[src/rtl/alu_sequencer.sv]
// alu_sequencer
//   Control stage in front of a 4-bit ALU (opcodes 000 add, 001 sub, 010 mul,
//   111 div). Accepts a 13-bit instruction over valid/ready and reads operands
//   from a 4-entry register file. It drives the ALU inputs, captures the ALU
//   outputs, writes the result back and reports completion with status flags.
//   Each instruction walks IDLE -> OPERAND -> EXECUTE -> WRITEBACK, one cycle
//   per state.
//
//   Instruction fields: opcode[12:10] dst[9:8] srcA[7:6] srcB[5:4] imm[3:0]
//   Opcode 011 is LOADI (reg[dst] = imm, ALU bypassed). Opcodes 100/101/110
//   are illegal: they set errFlag and write nothing.
//
// Ports
//   clk, rst_n                 clock, asynchronous active-low reset
//   instrValid/instrReady      instruction handshake (ready only in IDLE)
//   instr[12:0]                encoded instruction
//   aluA, aluB, aluOpcode      registered operands/opcode driven to the ALU
//   aluResult, aluRemainder    ALU outputs
//   aluZero, aluOverflow       ALU flags
//   done                       one-cycle pulse during WRITEBACK
//   zeroFlag, overflowFlag,
//   errFlag                    status of the last completed instruction
//   rdAddr, rdData             combinational debug read of the register file
//
// Configuration macro
//   ALU_SEQ_REM_WB_EN : when defined, a successful DIV also writes the
//                       remainder to reg[(dst+1) mod 4].

module alu_sequencer #(
  parameter int DATA_W = 4
) (
  input  logic              clk,
  input  logic              rst_n,
  input  logic              instrValid,
  output logic              instrReady,
  input  logic [12:0]       instr,
  output logic [DATA_W-1:0] aluA,
  output logic [DATA_W-1:0] aluB,
  output logic [2:0]        aluOpcode,
  input  logic [DATA_W-1:0] aluResult,
  input  logic [DATA_W-1:0] aluRemainder,
  input  logic              aluZero,
  input  logic              aluOverflow,
  output logic              done,
  output logic              zeroFlag,
  output logic              overflowFlag,
  output logic              errFlag,
  input  logic [1:0]        rdAddr,
  output logic [DATA_W-1:0] rdData
);

  typedef enum logic [1:0] {
    S_IDLE,
    S_OPERAND,
    S_EXECUTE,
    S_WRITEBACK
  } state_t;

  typedef enum logic [2:0] {
    OP_ADD   = 3'b000,
    OP_SUB   = 3'b001,
    OP_MUL   = 3'b010,
    OP_LOADI = 3'b011,
    OP_DIV   = 3'b111
  } op_t;

  state_t state;
  state_t next_state;

  logic [12:0]       instr_q;
  logic [DATA_W-1:0] regs [4];

  logic [DATA_W-1:0] cap_result;
  logic              cap_zero;
  logic              cap_ovf;

  logic [2:0]        op;
  logic [1:0]        dst;
  logic [1:0]        src_a;
  logic [1:0]        src_b;
  logic [DATA_W-1:0] imm;
  logic              op_is_alu;
  logic              op_is_loadi;
  logic              div_by_zero;

  // Instruction fields, from the copy latched at acceptance
  always_comb begin
    op    = instr_q[12:10];
    dst   = instr_q[9:8];
    src_a = instr_q[7:6];
    src_b = instr_q[5:4];
    imm   = DATA_W'(instr_q[3:0]);
    op_is_alu   = (op == OP_ADD) || (op == OP_SUB) ||
                  (op == OP_MUL) || (op == OP_DIV);
    op_is_loadi = (op == OP_LOADI);
    // aluB still holds reg[srcB] during WRITEBACK, so divide-by-zero is
    // detected here rather than trusting whatever the ALU reports.
    div_by_zero = (op == OP_DIV) && (aluB == '0);
  end

  // State register
  always_ff @(posedge clk or negedge rst_n) begin
    if (!rst_n) begin
      state <= S_IDLE;
    end else begin
      state <= next_state;
    end
  end

  // Next-state logic
  always_comb begin
    next_state = state;
    unique case (state)
      S_IDLE:      if (instrValid) next_state = S_OPERAND;
      S_OPERAND:   next_state = S_EXECUTE;
      S_EXECUTE:   next_state = S_WRITEBACK;
      S_WRITEBACK: next_state = S_IDLE;
    endcase
  end

  // State-decoded outputs
  always_comb begin
    instrReady = (state == S_IDLE);
    done       = (state == S_WRITEBACK);
  end

`ifdef ALU_SEQ_REM_WB_EN
  logic [DATA_W-1:0] cap_rem;
  logic [1:0]        rem_dst;
  assign rem_dst = dst + 2'd1;
`else
  logic rem_unused;
  assign rem_unused = ^aluRemainder;
`endif

  // Datapath: instruction latch, ALU operand registers, capture, writeback
  always_ff @(posedge clk or negedge rst_n) begin
    if (!rst_n) begin
      instr_q      <= '0;
      regs         <= '{default: '0};
      aluA         <= '0;
      aluB         <= '0;
      aluOpcode    <= '0;
      cap_result   <= '0;
      cap_zero     <= 1'b0;
      cap_ovf      <= 1'b0;
      zeroFlag     <= 1'b0;
      overflowFlag <= 1'b0;
      errFlag      <= 1'b0;
`ifdef ALU_SEQ_REM_WB_EN
      cap_rem      <= '0;
`endif
    end else begin
      unique case (state)
        S_IDLE: begin
          if (instrValid) instr_q <= instr;
        end
        S_OPERAND: begin
          aluA <= regs[src_a];
          aluB <= regs[src_b];
          if (op_is_alu) aluOpcode <= op;
        end
        S_EXECUTE: begin
          cap_result <= aluResult;
          cap_zero   <= aluZero;
          cap_ovf    <= aluOverflow;
`ifdef ALU_SEQ_REM_WB_EN
          cap_rem    <= aluRemainder;
`endif
        end
        S_WRITEBACK: begin
          if (op_is_loadi) begin
            regs[dst]    <= imm;
            zeroFlag     <= (imm == '0);
            overflowFlag <= 1'b0;
            errFlag      <= 1'b0;
          end else if (!op_is_alu || div_by_zero) begin
            errFlag <= 1'b1;
          end else begin
            regs[dst]    <= cap_result;
            zeroFlag     <= cap_zero;
            overflowFlag <= cap_ovf;
            errFlag      <= 1'b0;
`ifdef ALU_SEQ_REM_WB_EN
            if (op == OP_DIV) regs[rem_dst] <= cap_rem;
`endif
          end
        end
      endcase
    end
  end

  assign rdData = regs[rdAddr];

endmodule

[config.mk]
export PLATFORM = ihp-sg13g2
export DESIGN_NAME = alu_sequencer
export DESIGN_NICKNAME = d
export VERILOG_FILES = /design/src/rtl/alu_sequencer.sv
export SDC_FILE = /design/constraint.sdc
export NUM_CORES = 1
export LEC_CHECK = 0
export BUFFER_PORTS_ARGS = -buffer_cell sg13g2_buf_1
export CAP_MARGIN = 20
export CORE_MARGIN = 20
export CORE_UTILIZATION = 35
export CTS_BUF_LIST = sg13g2_buf_8
export DETAILED_ROUTE_END_ITERATION = 7
export SYNTH_ARGS = -nofsm -noshare
export SYNTH_HDL_FRONTEND = slang
export SYNTH_SLANG_ARGS = --single-unit
[constraint.sdc]
create_clock -name clk -period 1 [get_ports clk]
set_clock_uncertainty 0.15 [all_clocks]
set_input_delay 0.15 -clock clk [delete_from_list [all_inputs] [get_ports clk]]
set_output_delay 0.15 -clock clk [all_outputs]
set_load 0.005 [all_outputs]
==> results.sh, run 1 <==
export IMPL_status="complete, but fails checks"
export IMPL_violations="setup timing"
export IMPL_setup_slack_ns=-0.101
export IMPL_metal2_usage=0.113
export IMPL_core_area_um2=11600
export IMPL_core_rowCount=28
export IMPL_syn_area_um2=4260
export IMPL_grtUsagemetal4=0
export IMPL_gr_usage_metal3=0.0797
export IMPL_crit_type="register to register"
export IMPL_timing_final_hold_violations=0
export IMPL_ir_drop_mv=14.6
export IMPL_num_antenna_cells=0
export IMPL_cts_path_max_buffers=2
export IMPL_routed_via_density=5.84
export IMPL_path_cells="nor4_2, nand2_1, buf_4, nand4_1, buf_4, mux2_1"
export IMPL_cpMostUsedCell="buf_4"
export IMPL_tritoncts="done"
export IMPL_grt_pass1_wl_um=11300
export IMPL_synthSimpleGateAreaFrac=0.0481
export IMPL_worstPathArrival_ns=1.01
export IMPL_numCtsBuffers=9
export IMPL_post_dp_cell_area_um2=4980
export IMPL_nets=283
export IMPL_design_area_um2=5520
export IMPL_drv_fanout=0
export IMPL_synth_top_area_share=0.587
export IMPL_cap_violations=0
export IMPL_avgSynthCellArea_um2=27.1
export IMPL_required_ns=0.91
export IMPL_synthXorXnorAreaFrac=0.00682
export IMPL_power_density_nw_per_um2=1580
export IMPL_critPathCaptureType="register"
export IMPL_synth_flop_cell="dfrbpq_1"
export IMPL_seq_area_um2=2530
export IMPL_p_leak_uw=0.423
export IMPL_p_seq_frac=0.545
export IMPL_die_y_um=150
export IMPL_wl_metal4_um=42
export IMPL_maxSlewViolCount=0
export IMPL_start_util=0.366
export IMPL_drive_gt1_frac=0.227
export IMPL_gp_congestion=0.495
export IMPL_timing_final_crit_period_ns=1.10
export IMPL_power_switching_uw=1980
export IMPL_p_sw_frac=0.228
export IMPL_fillCellCount=658
export IMPL_syn_nets=185
export IMPL_max_stage_delay_ns=0.18
export IMPL_synth_area_leaders="dfrbpq_1 (59%), mux2_1 (21%), mux4_1 (11%)"
export IMPL_synth_seq_cells=51
export IMPL_wl_metal2_um=3840
export IMPL_drtIter0Drc=82
export IMPL_hold_class="input port to register"
export IMPL_relSlewSlack=0.908
export IMPL_multi_input_area_um2=1710
export IMPL_top_usage_layer="Metal2"
export IMPL_yosysWarnings=1
export IMPL_cp_start_kind="register"
export IMPL_synth_compound_area_frac=0.0187
export IMPL_wl_metal3_um=3600
export IMPL_period_share=1.10
export IMPL_port_buffers=43
export IMPL_synth_mux_area_frac=0.320
export IMPL_antenna_found_initial=0
export IMPL_combPwrFrac=0.318
export IMPL_cp_num_buf_inv=2
export IMPL_ys_seq_area_frac=0.587
export IMPL_grt_usage=0.0472
export IMPL_clkSinkCount=51
export IMPL_worstPathMaxFanout=6
export IMPL_avgRoutedWirePerCell_um=28.8
export IMPL_cts_root_buf="buf_8"
export IMPL_synth_cell_types=20
export IMPL_wirelength_um=7480
export IMPL_area_growth_pct=29.6
export IMPL_critPathSlowestCell="dfrbpq_1"
export IMPL_p_int_uw=6710
export IMPL_dp_hpwl_um=5740
export IMPL_tightest_slew_ns=0.231
export IMPL_rsz0062_at_grt="yes"
export IMPL_fp_dieArea_um2=22600
export IMPL_grt_max_degree=9
export IMPL_via_count=1519
export IMPL_synthTopCellsByCount="dfrbpq_1 (51), mux2_1 (50), mux4_1 (12)"
export IMPL_clk_latency_ns=0.18
export IMPL_cts_clk_slew_worst_paths_ns=0.03
export IMPL_synth_top_area_cell="dfrbpq_1"
export IMPL_die_x_um=150
export IMPL_synth_comb_area_leader="multiplexers"
export IMPL_nWellTaps=0
export IMPL_synth_most_common_cell="dfrbpq_1"
export IMPL_setup_viol=24
export IMPL_fmax_mhz=908
export IMPL_detail_route_antenna_nets=0
export IMPL_p_clk_frac=0.137
export IMPL_pin_count=48
export IMPL_htreeDepth=3
export IMPL_p_total_uw=8690
export IMPL_cp_top_family="simple AND/OR/NAND/NOR gates"
export IMPL_drc=0
export IMPL_firstDrtPassIters=4
export IMPL_grt_pass1_vias=1653
export IMPL_grt_remaining_overflow=0
export IMPL_synthCells=157
-- layer usage --
metal	share of wire	vias to the layer above
Metal3	0.48	8
Metal2	0.51	676
Metal4	0.0056	0
Metal1	-	835
Metal5	0	-
-- worst paths after layout --
path	start	to	slack [ns]	cells after the start
max	aluB[0]	regs[3]	-0.10	6
min	aluResult[3]	cap_result[3]	0.01	2
max reg2reg	aluB[0]	regs[3]	-0.10	6
min reg2reg	aluOpcode[0]	aluOpcode[0]	0.15	2
max in group asynchronous	rst_n	aluB[0]	0.27	2
min in group asynchronous	rst_n	aluA[1]	0.13	1
-- per-stage QoR --
| step | hold WS [ns] | instances | setup TNS, ns | utilization | setup WS (ns) |
|---|---|---|---|---|---|
| floorplan | 0.0970 | 157 | -1.01 | - | -0.0629 |
| global route | 0.00359 | 260 | -3.68 | 0.474 | -0.184 |
| global placement | 0.139 | 229 | -3.90 | 0.428 | -0.195 |
| finish | 0.0126 | 260 | -1.64 | 0.474 | -0.101 |
| CTS | 0.000713 | 254 | -2.00 | 0.465 | -0.121 |
| detailed placement | 0.141 | 229 | -4.64 | 0.428 | -0.223 |
-- flip-flops by register name (all words and copies together), names as in the netlist, 2 cells and up --
register and count:
instr_q 13, cap_result 4, regs 16, aluB 4, state 2, aluOpcode 3
aluA 4
-- kinds of logic (layout without fill, tap and decap cells) --
| family | Yosys count | count (layout) |
|---|---|---|
| muxes | 62 | 62 |
| buffers and inverters | 11 | 114 |
| AOI/OAI and AO/OA | 8 | 8 |
| DFF | 51 | 51 |
| xor gates and xnor gates | 2 | 2 |
| and+or+nand+nor | 23 | 23 |
-- repair_timing --
| item | CTS | global route |
|---|---|---|
| gates cloned | 0 | 0 |
| setup buffers | 7 | 4 |
| resized for setup | 9 | 16 |
| hold buffers | 4 | 3 |
| endpoints found under the setup margin | 43 | 47 |
| pin swaps | 9 | 6 |
| endpoints found under the hold margin | 4 | 3 |
-- final cells by class --
class | count | share of cell area
clock buffers | 9 | 0.0385
clock inverters | 7 | 0.00691
inverters | 4 | 0.00395
multi-input cells | 95 | 0.310
flip-flops and latches | 51 | 0.458
repair buffers | 94 | 0.182
-- placed cells by master, fill, tap and decap left out --
cell type,count
a21oi_1,4
a21oi_2,2
a22oi_1,1
buf_1,64
buf_2,5
buf_4,5
buf_8,22
dfrbpq_1,34
dfrbpq_2,17
dlygate4sd3_1,7
inv_1,11
mux2_1,50
mux4_1,12
nand2_1,3
nand2_2,3
nand2b_1,1
nand4_1,4
nor2_1,4
nor2_2,2
nor2b_1,1
nor2b_2,2
nor4_1,1
nor4_2,1
o21ai_1,1
or2_1,1
xnor2_1,2
-- power groups by stage --
stage	Combinational (uW)	Sequential [uW]	Clock, uW
4_1_cts	2730	4710	1220
2_1_floorplan	1820	4540	0
3_3_place_gp	2600	4710	0
5_1_grt	2980	4840	1290
3_5_place_dp	2630	4720	0
6_report	2770	4730	1190
Note: power is estimated with default switching activity, not from simulation.
==> run 2: changes to the inputs <==
==> constraint.sdc (replaced) <==
create_clock -name clk -period 1.3 [get_ports clk]
set_clock_uncertainty 0.15 [all_clocks]
set_input_delay 0.195 -clock clk [delete_from_list [all_inputs] [get_ports clk]]
set_output_delay 0.195 -clock clk [all_outputs]
set_load 0.005 [all_outputs]
==> run 2 against run 1 <==
Core utilization decreased by 4.3 points. Highest routed layer unchanged. Critical path type unchanged. Die area is the same. Combinational power decreased by 34%. Hold slack gained 0.037 ns. Critical endpoint is now regs[14]. The run now ends clean. Critical path depth down 1.
==> results.sh, run 2 (synthesis results as in run 1) <==
export IMPL_die_y_um=150
export IMPL_tightest_slew_ns=0.336
export IMPL_status="complete, no violations"
export IMPL_drtIter0Drc=35
export IMPL_htreeDepth=3
export IMPL_largest_reg_flops=16
export IMPL_relSlewSlack=0.866
export IMPL_avgRoutedWirePerCell_um=29.0
export IMPL_ff2ff_path_depth=5
export IMPL_largestRegisters="regs x16, instr_q x13"
export IMPL_p_sw_frac=0.225
export IMPL_core_area_um2=11600
export IMPL_largest_register="regs"
export IMPL_start_util=0.366
export IMPL_r2r_start="aluB[3]"
export IMPL_hold_ws_ns=0.0491
export IMPL_core_rowCount=28
export IMPL_pin_count=48
export IMPL_fp_dieArea_um2=22600
export IMPL_detail_route_antenna_nets=0
export IMPL_firstDrtPassIters=4
export IMPL_p_leak_uw=0.444
export IMPL_setup_viol=0
export IMPL_combPwrFrac=0.287
export IMPL_drive_gt1_frac=0.0890
export IMPL_nets=261
export IMPL_nWellTaps=0
export IMPL_clk_latency_ns=0.17
export IMPL_timing_final_crit_period_ns=1.20
export IMPL_ir_drop_mv=6.43
export IMPL_required_ns=1.21
export IMPL_p_int_uw=4910
export IMPL_grtUsagemetal4=0
export IMPL_gp_congestion=0.492
export IMPL_p_clk_frac=0.142
export IMPL_hold_end="state[0]"
export IMPL_critPathCaptureType="register"
export IMPL_grt_remaining_overflow=0
export IMPL_dp_hpwl_um=5590
export IMPL_power_switching_uw=1430
export IMPL_grt_pass1_vias=1612
export IMPL_dp_slack_ns=0.0697
export IMPL_finalSetupTns_ns=0
export IMPL_power_density_nw_per_um2=1260
export IMPL_area_growth_pct=17.9
export IMPL_grt_usage=0.0448
export IMPL_maxSlewViolCount=0
export IMPL_drv_fanout=0
export IMPL_timing_final_hold_violations=0
export IMPL_hold_class="input port to register"
export IMPL_grt_pass1_wl_um=10700
export IMPL_num_antenna_cells=0
export IMPL_reg2reg_to="regs[14]"
export IMPL_final_common_cell="buf_1"
export IMPL_post_dp_cell_area_um2=4770
export IMPL_wirelength_um=6850
export IMPL_tritoncts="done"
export IMPL_grt_max_degree=9
export IMPL_hold_start="instrValid"
export IMPL_setup_slack_ns=0.0971
export IMPL_routed_via_density=5.93
export IMPL_fmax_mhz=831
export IMPL_worstPathMaxFanout=5
export IMPL_die_x_um=150
export IMPL_p_seq_frac=0.570
export IMPL_period_share=0.925
export IMPL_cts_root_buf="buf_8"
export IMPL_metal2_usage=0.102
export IMPL_rsz0062_at_grt="no"
export IMPL_cts_path_max_buffers=2
export IMPL_port_buffers=43
export IMPL_gr_usage_metal3=0.0793
export IMPL_cts_clk_slew_worst_paths_ns=0.03
export IMPL_cp_start_kind="register"
export IMPL_hold_depth=3
export IMPL_rrSetupSlack_ns=0.1
export IMPL_layout_common_cells="buf_1 (64), dfrbpq_1 (51), mux2_1 (50), mux4_1 (12), buf_8 (11)"
export IMPL_top_usage_layer="Metal2"
export IMPL_antenna_found_initial=0
export IMPL_drc=0
export IMPL_worstPathArrival_ns=1.11
export IMPL_numCtsBuffers=9
export IMPL_via_count=1399
export IMPL_cap_violations=0
export IMPL_clkSinkCount=51
export IMPL_crit_type="register to register"
export IMPL_design_area_um2=5020
[run 2: cell types whose count changed in the layout (fill, tap and decap cells not counted), moves of 2 or more]
cell           previous run  this run
buf_8                    22        11
nor2b_2                   2         0
dfrbpq_1                 34        51
dfrbpq_2                 17         0
nor2_1                    4         6
buf_4                     5         1
nor2_2                    2         0
inv_1                    11         9
nor2b_1                   1         3
dlygate4sd3_1             7         0
[run 2: power by group through the flow]
stage | combinational (uW) | sequential (uW) | clock, uW
2_1_floorplan | 1390 | 3480 | 0
3_5_place_dp | 1830 | 3660 | 0
3_3_place_gp | 1820 | 3640 | 0
6_report | 1820 | 3620 | 903
5_1_grt | 2000 | 3710 | 978
4_1_cts | 1850 | 3640 | 923
[run 2: what timing repair did]
action	in CTS	in global routing
setup buffers	0	0
setup endpoints to repair	0	18
gates resized for setup	0	1
hold buffers	0	0
[run 2: worst max path at each step]
stage | start | end | cells past startpoint
global route | aluB[2] | regs[10] | 5
detailed placement | aluB[2] | regs[14] | 5
finish | aluB[3] | regs[14] | 5
global placement | aluB[3] | regs[11] | 5
floorplan | instr_q[10] | regs[13] | 4
CTS | aluB[2] | regs[14] | 5
[run 2: critical path: stages (launching register included)]
cell and delay (ns):
dfrbpq_1 0.20, nor4_2 0.05, buf_2 0.08, nand2_1 0.08
nand4_1 0.31, mux2_1 0.21
[run 2: layout make-up]
class / instances / area [um^2]
inverter: 4 / 21.8
timing repair buffer: 72 / 572
fill: 681 / 6610
clock inverter: 5 / 27.2
sequential: 51 / 2500
clock buffer: 9 / 212
multi-input combinational: 95 / 1690
[run 2: metal layers]
layer   vias to the layer above  wire [um]
Metal1                      786          -
Metal2                      603       3390
Metal3                       10       3410
Metal4                        0         53
Metal5                        -          0
[run 2: per-stage QoR]
stage / cells / util / power (uW)
2_1_floorplan: 157 / - / 4880
3_3_place_gp: 222 / 0.410 / 5460
3_5_place_dp: 222 / 0.410 / 5490
4_1_cts: 236 / 0.431 / 6410
5_1_grt: 236 / 0.432 / 6680
6_report: 236 / 0.432 / 6340
==> run 3: changes to the inputs <==
==> constraint.sdc (replaced) <==
create_clock -name clk -period 1.3 [get_ports clk]
set_clock_uncertainty 0.15 [all_clocks]
set_input_delay 0.26 -clock clk [delete_from_list [all_inputs] [get_ports clk]]
set_output_delay 0.26 -clock clk [all_outputs]
set_load 0.005 [all_outputs]
==> run 3 against run 2 <==
Critical path type unchanged. Critical endpoint is now regs[9]. Core utilization down 0.22 points. Global-route usage about the same. Cell count unchanged. Via count up 1.9%. Sequential power about the same. Worst setup slack worse by 0.012 ns. Count of clock-buffer cells in the layout unchanged.
==> results.sh, run 3 (synthesis results as in run 1) <==
export IMPL_status="complete, no violations"
export IMPL_cts_root_buf="buf_8"
export IMPL_grt_remaining_overflow=0
export IMPL_cts_clk_slew_worst_paths_ns=0.03
export IMPL_largest_register="regs"
export IMPL_htreeDepth=3
export IMPL_max_stage_delay_ns=0.36
export IMPL_tightest_slew_ns=0.362
export IMPL_cp_num_buf_inv=0
export IMPL_p_int_uw=4910
export IMPL_antenna_found_initial=0
export IMPL_period_share=0.934
export IMPL_fp_dieArea_um2=22600
export IMPL_p_seq_frac=0.570
export IMPL_grt_pass1_vias=1581
export IMPL_required_ns=1.20
export IMPL_via_count=1425
export IMPL_worstPathMaxFanout=5
export IMPL_wirelength_um=6890
export IMPL_drc=0
export IMPL_drtIter0Drc=41
export IMPL_grt_max_degree=9
export IMPL_timing_final_hold_violations=0
export IMPL_drv_fanout=0
export IMPL_pin_count=48
export IMPL_p_sw_frac=0.225
export IMPL_gp_congestion=0.491
export IMPL_core_rowCount=28
export IMPL_layout_common_cells="buf_1 (66), dfrbpq_1 (51), mux2_1 (50), mux4_1 (12), buf_8 (10)"
export IMPL_rsz0062_at_grt="no"
export IMPL_p_leak_uw=0.446
export IMPL_routed_via_density=6.04
export IMPL_hold_class="input port to register"
export IMPL_power_switching_uw=1430
export IMPL_largest_reg_flops=16
export IMPL_timing_final_crit_period_ns=1.21
export IMPL_power_density_nw_per_um2=1270
export IMPL_cts_path_max_buffers=2
export IMPL_finalSetupTns_ns=0
export IMPL_postCtsSetupBuffers=0
export IMPL_worstPathArrival_ns=1.12
export IMPL_relSlewSlack=0.856
export IMPL_cap_violations=0
export IMPL_p_total_uw=6340
export IMPL_die_y_um=150
export IMPL_critPathSlowestCell="nand4_1"
export IMPL_combPwrFrac=0.288
export IMPL_clk_latency_ns=0.17
export IMPL_nets=261
export IMPL_ir_drop_mv=23.3
export IMPL_start_util=0.366
export IMPL_fillCellCount=684
export IMPL_path_cells="nand2_2, a21oi_2, nand4_1, mux2_1"
export IMPL_p_clk_frac=0.142
export IMPL_largestRegisters="regs x16, instr_q x13"
export IMPL_maxSlewViolCount=0
export IMPL_core_area_um2=11600
export IMPL_fmax_mhz=823
export IMPL_die_x_um=150
export IMPL_port_buffers=43
export IMPL_nWellTaps=0
export IMPL_drive_gt1_frac=0.0805
export IMPL_final_common_cell="buf_1"
export IMPL_numCtsBuffers=9
export IMPL_grt_usage=0.0446
export IMPL_num_antenna_cells=0
export IMPL_setup_viol=0
export IMPL_cp_start_kind="register"
export IMPL_tritoncts="done"
export IMPL_firstDrtPassIters=4
export IMPL_area_growth_pct=17.3
export IMPL_cp_top_family="simple AND/OR/NAND/NOR gates"
export IMPL_avgRoutedWirePerCell_um=29.2
export IMPL_final_core_util=0.429
export IMPL_dp_hpwl_um=5490
export IMPL_grt_pass1_wl_um=10800
export IMPL_detail_route_antenna_nets=0
export IMPL_critPathCaptureType="register"
export IMPL_clkSinkCount=51
export IMPL_crit_type="register to register"
run 3: cell count changes in the layout (fill, tap and decap cells not counted):
cell and change:
buf_1 +2, buf_2 -1, buf_8 -1, nand2_1 -1
nand2_2 +1, nor4_1 +1, nor4_2 -1
run 3: layout make-up:
cell class	instances	area [um^2]	area share
inverter	4	21.8	0.00436
clock buffer	9	212	0.0425
timing repair buffer	72	553	0.111
clock inverter	5	27.2	0.00545
sequential	51	2500	0.500
multi-input combinational	95	1680	0.337
run 3: worst min-delay path, delay by kind of cell:
family / cells / cell delay [ns]
simple gates: 2 / 0.09
buf+inv: 1 / 0.06
run 3: metrics by stage:
stage,hold WS (ns),area [um^2],worst slack (ns),std cells
final,0.120,5000,0.0854,236
after global routing,0.0981,5000,0.0187,236
after CTS,0.108,4990,0.0473,236
after detailed placement,0.142,4750,0.0668,222
after global placement,0.139,4740,0.0808,221
after floorplan,0.128,4260,0.187,157
run 3: power groups by stage:
stage          Combinational (uW)  Clock [uW]  Sequential (uW)
3_5_place_dp                 1830           0             3650
4_1_cts                      1850         917             3630
5_1_grt                      1990         975             3700
6_report                     1820         900             3610
3_3_place_gp                 1820           0             3640
2_1_floorplan                1390           0             3480
run 3: path summary, 6_finish.rpt:
kind                        startpoint         end  depth (start not counted)  slack (ns)
max                        instr_q[10]     regs[9]                          4        0.09
min                         instrValid    state[0]                          3        0.12
max reg2reg                instr_q[10]     regs[9]                          4        0.09
min reg2reg                    errFlag     errFlag                          2        0.15
max in group asynchronous        rst_n     regs[9]                          4        0.36
min in group asynchronous        rst_n  instr_q[5]                          1        0.13
run 3: timing repair:
action | in CTS | in global routing
setup endpoints to repair | 0 | 18
resized for setup | 0 | 1
hold buffers | 0 | 0
run 3: routing by layer:
metal	vias to the layer above	global-route usage	wire length, um
Metal1	789	-	-
Metal2	636	0.100	3380
Metal3	0	0.0804	3510
Metal4	0	0	0
Metal5	-	0	0
